==> config.mk <==
export PLATFORM = ihp-sg13g2
export DESIGN_NAME = request_capture_4ch_flat
export DESIGN_NICKNAME = d
export VERILOG_FILES = /design/src/rtl/request_capture_4ch_if.sv /design/src/rtl/request_capture_4ch.sv /design/src/flat_wrapper.sv
export SDC_FILE = /design/constraint.sdc
export NUM_CORES = 1
export LEC_CHECK = 0
export ABC_AREA = 1
export BUFFER_PORTS_ARGS = -buffer_cell sg13g2_buf_4
export CAP_MARGIN = 40
export CELL_PAD_IN_SITES_DETAIL_PLACEMENT = 1
export CELL_PAD_IN_SITES_GLOBAL_PLACEMENT = 1
export CORE_AREA = 18 18 81 84
export DETAILED_ROUTE_END_ITERATION = 12
export DIE_AREA = 0 0 99 102
export PLACE_DENSITY_LB_ADDON = 0.2
export SYNTH_ARGS = -nofsm -noshare
export SYNTH_HDL_FRONTEND = slang
export SYNTH_SLANG_ARGS = --single-unit
==> constraint.sdc <==
create_clock -name clk -period 0.93 [get_ports clk]
set_input_delay 0.093 -clock clk [delete_from_list [all_inputs] [get_ports clk]]
set_output_delay 0.093 -clock clk [all_outputs]
set_load 0.02 [all_outputs]
==> src/rtl/request_capture_4ch_if.sv <==
// Request/acknowledge bundle between the request sources, the capture stage and the 4-bit encoder.
// The master drives requests and acks; the slave is the capture stage.
interface request_capture_4ch_if;
    logic [3:0] req_in;
    logic       ack;
    logic [1:0] ack_idx;
    logic       ovf_clr;
    logic [3:0] pending;
    logic       any_pending;
    logic [3:0] overflow;

    modport master (
        output req_in, ack, ack_idx, ovf_clr,
        input  pending, any_pending, overflow
    );

    modport slave (
        input  req_in, ack, ack_idx, ovf_clr,
        output pending, any_pending, overflow
    );
endinterface

==> src/rtl/request_capture_4ch.sv <==
// Capture stage for four asynchronous request lines: synchronise, detect rising edges,
// hold each request in a sticky pending bit until acked, and flag lost requests.
module request_capture_4ch #(
    parameter int SYNC_STAGES = 2
) (
    input  logic                  clk,
    input  logic                  rst,
    request_capture_4ch_if.slave  bus
);

    logic [SYNC_STAGES-1:0][3:0] sync_q, sync_d;
    logic [3:0]                  prev_q, prev_d;
    logic [3:0]                  pending_q, pending_d;
    logic [3:0]                  overflow_q, overflow_d;

    logic [3:0] s;
    logic [3:0] rise;
    logic [3:0] clr;
    logic [3:0] ovf_set;

    // NOTE: every variable gets a value on every path through always_comb, so no latch is inferred.
    always_comb begin
        sync_d     = {sync_q[SYNC_STAGES-2:0], bus.req_in};
        s          = sync_q[SYNC_STAGES-1];
        prev_d     = s;
        rise       = s & ~prev_q;
        clr        = bus.ack ? (4'(1) << bus.ack_idx) : 4'b0000;
        // A fresh edge outranks the ack for its own channel, so it is never dropped.
        pending_d  = rise | (pending_q & ~clr);
        ovf_set    = rise & pending_q & ~clr;
        overflow_d = ovf_set | (bus.ovf_clr ? 4'b0000 : overflow_q);
    end

    // NOTE: sequential state uses non-blocking assignments so all flops update from pre-edge values.
    always_ff @(posedge clk or posedge rst) begin
        if (rst) begin
            sync_q     <= '0;
            prev_q     <= '0;
            pending_q  <= '0;
            overflow_q <= '0;
        end else begin
            sync_q     <= sync_d;
            prev_q     <= prev_d;
            pending_q  <= pending_d;
            overflow_q <= overflow_d;
        end
    end

    assign bus.pending     = pending_q;
    assign bus.any_pending = |pending_q;
    assign bus.overflow    = overflow_q;

endmodule
==> src/flat_wrapper.sv <==
// flat-port wrapper written by rule: the top's interface ports become plain ports
module request_capture_4ch_flat 
#(
    parameter int SYNC_STAGES = 2
)
  (clk, rst, bus_req_in, bus_ack, bus_ack_idx, bus_ovf_clr, bus_pending, bus_any_pending, bus_overflow);
  request_capture_4ch_if bus_i ();
  input  logic clk;
  input  logic rst;
  input wire logic [$bits(bus_i.req_in)-1:0] bus_req_in;
  input wire logic [$bits(bus_i.ack)-1:0] bus_ack;
  input wire logic [$bits(bus_i.ack_idx)-1:0] bus_ack_idx;
  input wire logic [$bits(bus_i.ovf_clr)-1:0] bus_ovf_clr;
  output wire logic [$bits(bus_i.pending)-1:0] bus_pending;
  output wire logic [$bits(bus_i.any_pending)-1:0] bus_any_pending;
  output wire logic [$bits(bus_i.overflow)-1:0] bus_overflow;
  assign bus_i.req_in = bus_req_in;
  assign bus_i.ack = bus_ack;
  assign bus_i.ack_idx = bus_ack_idx;
  assign bus_i.ovf_clr = bus_ovf_clr;
  assign bus_pending = bus_i.pending;
  assign bus_any_pending = bus_i.any_pending;
  assign bus_overflow = bus_i.overflow;
  request_capture_4ch #(.SYNC_STAGES(SYNC_STAGES)) u_core (.clk(clk), .rst(rst), .bus(bus_i));
endmodule
==> flow_summary.json, run 1 <==
{
  "mappedNetlistArea_sq_mm": 0.001263,
  "power.internal_mw": 1.401,
  "average_cell_area_after_synthesis_sq_um": 25.26,
  "ratio_of_cells_with_drive_above_1_in_the_final_layout_pct": 39.24,
  "grt_most_used_layer": "Metal2",
  "fp.dieArea_sq_mm": 0.01010,
  "power-per-cell-area_mw_per_mm2": 978.7,
  "worst_ir_drop_vdd_mv": 3.851,
  "netSwitchingPower_uw": 245.3,
  "synthDistinctLibCells": 9,
  "worstHoldPathType": "in -> reg",
  "power_frac_comb_pct": 9.6,
  "tritoncts_clock_tree": "done",
  "yosys-top-cells-area": "sg13g2_dfrbpq_1 (78%), sg13g2_nand3_1 (5.7%), sg13g2_nand2_1 (5.2%), sg13g2_nor2b_2 (4.0%), sg13g2_a21o_1 (3.0%)",
  "grt_use_metal4_pct": 0,
  "clock_sinks": 20,
  "setup.worst_path.start_class": "register",
  "final_hold_viol_count": 0,
  "postSynthCellCount": 50,
  "firstDrtPassIters": 5,
  "ctsHtreeMaxLevel": 2,
  "ys_seq_area_share_pct": 77.59,
  "clock_latency_on_the_worst_skew_pair_ps": 180,
  "largest_net_degree_at_the_start_of_global_routing": 9,
  "vias": 425,
  "power.leakage_nw": 153.7,
  "drt-vias-per-instance": 5.380,
  "clkPwrFrac_pct": 16.0,
  "gpl.final_weighted_congestion": 0.4600,
  "grt_use_metal2_pct": 5.924,
  "grt_metal3_use_pct": 4.831,
  "syn_to_final_growth_pct": 33.19,
  "min_to": "u_core.bus.overflow[3]",
  "clk_pin_slew_worst_paths_ps": 50,
  "max-slew-margin-rel_pct": 90.85,
  "yosys_register_bits": 20,
  "final-max-slew-violation-count": 0,
  "metal2_wirelength_microns": 789,
  "status": "finished clean",
  "max-clock-path-buffers": 2,
  "r2r_cells": 3,
  "r2r_end": "u_core.bus.overflow[1]",
  "synth.yosys.warnings": 1,
  "fp.dieH_microns": 102,
  "port-buffer-count": 18,
  "groute.usage.overall_pct": 2.670,
  "fin_cells": 79,
  "wire_length_on_metal4_microns": 33,
  "detail_route.wl_per_cell_microns": 22.38,
  "max-cap-violations": 0,
  "worst_clock_skew_ps": 4.694,
  "power.share.sequential_pct": 74.4,
  "rows": 17,
  "clk_root_buffer_cell": "sg13g2_buf_2",
  "netlist.area_leader.share_pct": 77.59,
  "drtIter0Drc": 16,
  "rsz0062_at_grt": "no",
  "setup_violators_final": 0,
  "hold_depth": 4,
  "reg2reg_from": "u_core.prev_d[1]",
  "finalCriticalPeriod_ps": 787.5,
  "remaining_drc_errors": 0,
  "postRouteAntennaNets": 0,
  "cts_buffers": 5,
  "timing.reg2reg.setup_slack_ps": 400,
  "grt_first_pass_wirelength_microns": 2721,
  "worstSetupPathType": "reg -> out",
  "swShare_pct": 14.90,
  "globalRoute.totalOverflow": 0,
  "cts.repair.resized": 0,
  "initial_utilization_pct": 31.49,
  "fin_nets": 91,
  "die-width_microns": 99,
  "well_tap_count": 0,
  "placedCellCount": 70,
  "number_of_global_route_vias_before_repair": 467,
  "max_slew.worst_pin.slew_ps": 229.3,
  "required_arrival_time_at_the_worst_endpoint_ps": 840,
  "synth_area_leader_cell": "sg13g2_dfrbpq_1",
  "worstSetupEndpointType": "output pin",
  "total_nets_after_synthesis": 60,
  "arrival_ps": 690,
  "finalWirelength_microns": 1768,
  "routed-wl-metal3_microns": 945,
  "design.core.area_sq_mm": 0.004010,
  "holdCritStartpoint": "bus_ovf_clr",
  "utilization_after_layout_pct": 41.95,
  "drv_fanout": 0,
  "num_antenna_cells": 0,
  "timing.critical_path.fanout_max": 4,
  "final_min_period_over_clock_period_pct": 84.68,
  "design.portCount": 19,
  "detailedPlacementHpwl_microns": 1474,
  "antenna_found_initial": 0,
  "setup_total_negative_slack_ps": 0,
  "fmaxAchievable_ghz": 1.270
}
## metrics by stage
stage / total power [mW] / area (sq um) / hold WS [ps] / worst slack (ps)
floorplan: 1.296 / 1263 / 125.2 / 301.4
global placement: 1.391 / 1571 / 184.9 / 318.5
detailed placement: 1.393 / 1571 / 184.9 / 307.7
CTS: 1.665 / 1682 / 160.1 / 127.4
global route: 1.703 / 1682 / 169.5 / 91.82
finish: 1.646 / 1682 / 157.4 / 142.5
## cell usage after synthesis, drive strengths merged
library cell,number
dfrbpq,20
nor2b,4
inv,4
nand2b,1
or4,1
nand3,8
a21o,3
nand2,9
## placed cells by master (no fill, tap or decap)
cell type / instances
sg13g2_dfrbpq_1: 20
sg13g2_buf_4: 18
sg13g2_nand2_1: 9
sg13g2_nand3_1: 8
sg13g2_buf_2: 5
sg13g2_nor2b_2: 4
sg13g2_dlygate4sd3_1: 4
sg13g2_a21o_1: 3
sg13g2_inv_4: 2
sg13g2_inv_1: 2
sg13g2_buf_8: 2
sg13g2_nand2b_1: 1
sg13g2_or4_1: 1
## how the worst max path moves through the flow
stage,depth (start not counted),endpoint,slack [ps],startpoint
floorplan,1,u_core.bus.overflow[0],300,rst
global placement,3,u_core.bus.overflow[2],320,rst
detailed placement,3,u_core.bus.overflow[2],310,rst
finish,2,bus_any_pending,140,u_core.bus.pending[1]
global route,2,bus_any_pending,90,u_core.bus.pending[1]
CTS,2,bus_any_pending,130,u_core.bus.pending[1]
## cells by family after synthesis
family | after synthesis | share of synthesized area, %
AO/OA/AOI/OAI | 3 | 3.017
buffers and inverters | 4 | 2.586
flip-flops | 20 | 77.59
AND/OR/NAND/NOR | 23 | 16.81
## critical path: stages, from the launching register on
cell and delay (ps):
sg13g2_dfrbpq_1 220, sg13g2_or4_1 210, sg13g2_buf_4 90
## timing repair
| item | in CTS | in global routing |
|---|---|---|
| setup buffers | 0 | 0 |
| hold buffers | 4 | 0 |
| endpoints found under the hold margin | 4 | 0 |
## area by class of cell
type                    count  area (sq um)
flip-flops and latches     20         979.8
repair buffers             24         373.8
multi-input cells          26         250.4
inverters                   4         32.66
clock buffers               5         45.36
fillers                   252          2328
## registers in the layout, indices dropped and copies added, names as in the netlist
name and cells:
u_core.bus.overflow 4, u_core.bus.pending 4, u_core.prev_d 4, u_core.prev_q 4, u_core.sync_d 4
## per-layer routing
layer,up-vias,share of wire [%]
Metal3,6,53
Metal5,-,0
Metal1,241,-
Metal4,0,1.9
Metal2,178,45
## power by group through the flow
stage               clock [mW]  combinational (mW)  sequential [mW]
finish                   0.263               0.158             1.22
global route             0.303               0.171             1.23
CTS                      0.277               0.163             1.23
detailed placement           0               0.152             1.24
global placement             0               0.150             1.24
floorplan                    0              0.0411             1.26
(Power assumes the default switching activity.)
==> run 2: changes to the inputs <==
Clock period 0.93 ns to 0.8 ns, I/O delays scaled along.
==> flow_summary.json, run 2 (synthesis results as in run 1) <==
{
  "netSwitchingPower_uw": 299.7,
  "remaining_drc_errors": 0,
  "syn_to_final_growth_pct": 35.78,
  "routed-wl-metal3_microns": 998,
  "finalWirelength_microns": 2004,
  "globalRoute.totalOverflow": 0,
  "antenna_found_initial": 0,
  "route.top_layer_used": "Metal5",
  "detail_route.wl_per_cell_microns": 23.86,
  "num_antenna_cells": 0,
  "largest_net_degree_at_the_start_of_global_routing": 9,
  "ctsHtreeMaxLevel": 2,
  "swShare_pct": 15.46,
  "postRouteAntennaNets": 0,
  "r2r_cells": 3,
  "most-common-layout-cells": "sg13g2_buf_4 (19), sg13g2_dfrbpq_1 (17), sg13g2_nand2_1 (9), sg13g2_nand3_1 (8)",
  "vias": 466,
  "ratio_of_cells_with_drive_above_1_in_the_final_layout_pct": 40.48,
  "rsz0062_at_grt": "yes",
  "placedCellCount": 70,
  "groute.usage.overall_pct": 2.993,
  "design.core.area_sq_mm": 0.004010,
  "detailedPlacementHpwl_microns": 1521,
  "fp.dieH_microns": 102,
  "worstSetupPathType": "reg -> out",
  "max-slew-margin-rel_pct": 93.53,
  "die-width_microns": 99,
  "drv_fanout": 0,
  "final-max-slew-violation-count": 0,
  "setup_total_negative_slack_ps": 0,
  "timing.critical_path.fanout_max": 4,
  "power.internal_mw": 1.638,
  "drt-vias-per-instance": 5.548,
  "max-clock-path-buffers": 2,
  "clk_root_buffer_cell": "sg13g2_buf_2",
  "grt_first_pass_wirelength_microns": 3031,
  "setup_violators_final": 0,
  "worst_ir_drop_vdd_mv": 4.825,
  "hold_depth": 4,
  "tritoncts_clock_tree": "done",
  "fp.dieArea_sq_mm": 0.01010,
  "power_frac_comb_pct": 10.3,
  "metal2_wirelength_microns": 966,
  "status": "finished clean",
  "fin_cells": 84,
  "firstDrtPassIters": 4,
  "clkPwrFrac_pct": 16.2,
  "worst_clock_skew_ps": 3.512,
  "fmaxAchievable_ghz": 1.318,
  "gpl.final_weighted_congestion": 0.4606,
  "drtIter0Drc": 23,
  "power-per-cell-area_mw_per_mm2": 1130,
  "worstHoldPathType": "in -> reg",
  "finalCriticalPeriod_ps": 758.7,
  "well_tap_count": 0,
  "clock_latency_on_the_worst_skew_pair_ps": 180,
  "rows": 17,
  "design.portCount": 19,
  "number_of_global_route_vias_before_repair": 491,
  "required_arrival_time_at_the_worst_endpoint_ps": 720,
  "num-fill-cells": 259,
  "layout_commonest_cell": "sg13g2_buf_4",
  "power.leakage_nw": 149.7,
  "clk_pin_slew_worst_paths_ps": 60,
  "final_min_period_over_clock_period_pct": 94.84,
  "port-buffer-count": 18,
  "max-cap-violations": 0,
  "initial_utilization_pct": 31.49,
  "setup.worst_path.start_class": "register",
  "final_hold_viol_count": 0,
  "worstSetupEndpointType": "output pin",
  "power.share.sequential_pct": 73.5,
  "clock_sinks": 20,
  "max_slew.worst_pin.slew_ps": 162.3,
  "wire_length_on_metal4_microns": 15,
  "fin_nets": 96,
  "cts_buffers": 5,
  "arrival_ps": 680
}
## run 2: cell count changes in the layout (fill, tap and decap cells not counted)
cell             previous run  this run
sg13g2_buf_8                2         1
sg13g2_buf_4               18        19
sg13g2_buf_1                0         5
sg13g2_dfrbpq_1            20        17
sg13g2_dfrbpq_2             0         3
## run 2: path summary, 6_finish.rpt
kind,start,to,slack [ps]
max,u_core.bus.pending[1],bus_any_pending,40
min,bus_ovf_clr,u_core.bus.overflow[1],140
max reg2reg,u_core.bus.pending[2],u_core.bus.overflow[2],250
min reg2reg,u_core.sync_d[5],u_core.prev_d[1],200
max in group asynchronous,rst,u_core.bus.overflow[2],410
min in group asynchronous,rst,u_core.sync_d[6],220
## run 2: stage by stage
stage | area [sq um] | hold slack, ps | power, mW | util (%) | worst slack [ps]
6_report | 1715 | 139.4 | 1.938 | 42.76 | 41.31
5_1_grt | 1715 | 135.3 | 2.016 | 42.76 | -15.59
4_1_cts | 1673 | 139.5 | 1.941 | 41.72 | 10.31
3_5_place_dp | 1562 | 172.3 | 1.616 | 38.96 | 205.6
2_1_floorplan | 1263 | 112.2 | 1.507 | - | 184.4
3_3_place_gp | 1562 | 171.8 | 1.614 | 38.96 | 219.2
## run 2: what timing repair did
action | CTS | global route
setup endpoints to repair | 0 | 1
hold endpoints to repair | 4 | 0
gates resized for setup | 0 | 3
hold buffers | 4 | 0
setup buffers | 0 | 5
## run 2: final cells by class
class	instances	area, sq um	area share (%)
Clock buffer	5	45.36	2.645
Inverter	4	32.66	1.905
Multi-Input combinational cell	26	250.4	14.60
Sequential cell	20	985.2	57.46
Timing Repair Buffer	29	401.0	23.39
## run 2: critical path: stages, from the launching register on
cell	delay, ps
sg13g2_dfrbpq_2	200
sg13g2_or4_1	200
sg13g2_buf_4	90
## run 2: power by group through the flow
stage | Combinational, mW | Sequential, mW | Clock [mW]
6_report | 0.200 | 1.42 | 0.314
5_1_grt | 0.216 | 1.43 | 0.372
4_1_cts | 0.187 | 1.42 | 0.331
3_5_place_dp | 0.174 | 1.44 | 0
3_3_place_gp | 0.173 | 1.44 | 0
2_1_floorplan | 0.0478 | 1.46 | 0
## run 2: per-layer routing
layer   vias to the layer above  GRT usage, %
Metal1                      250             -
Metal2                      204         6.629
Metal3                        8         5.425
Metal4                        4             0
Metal5                        -             0
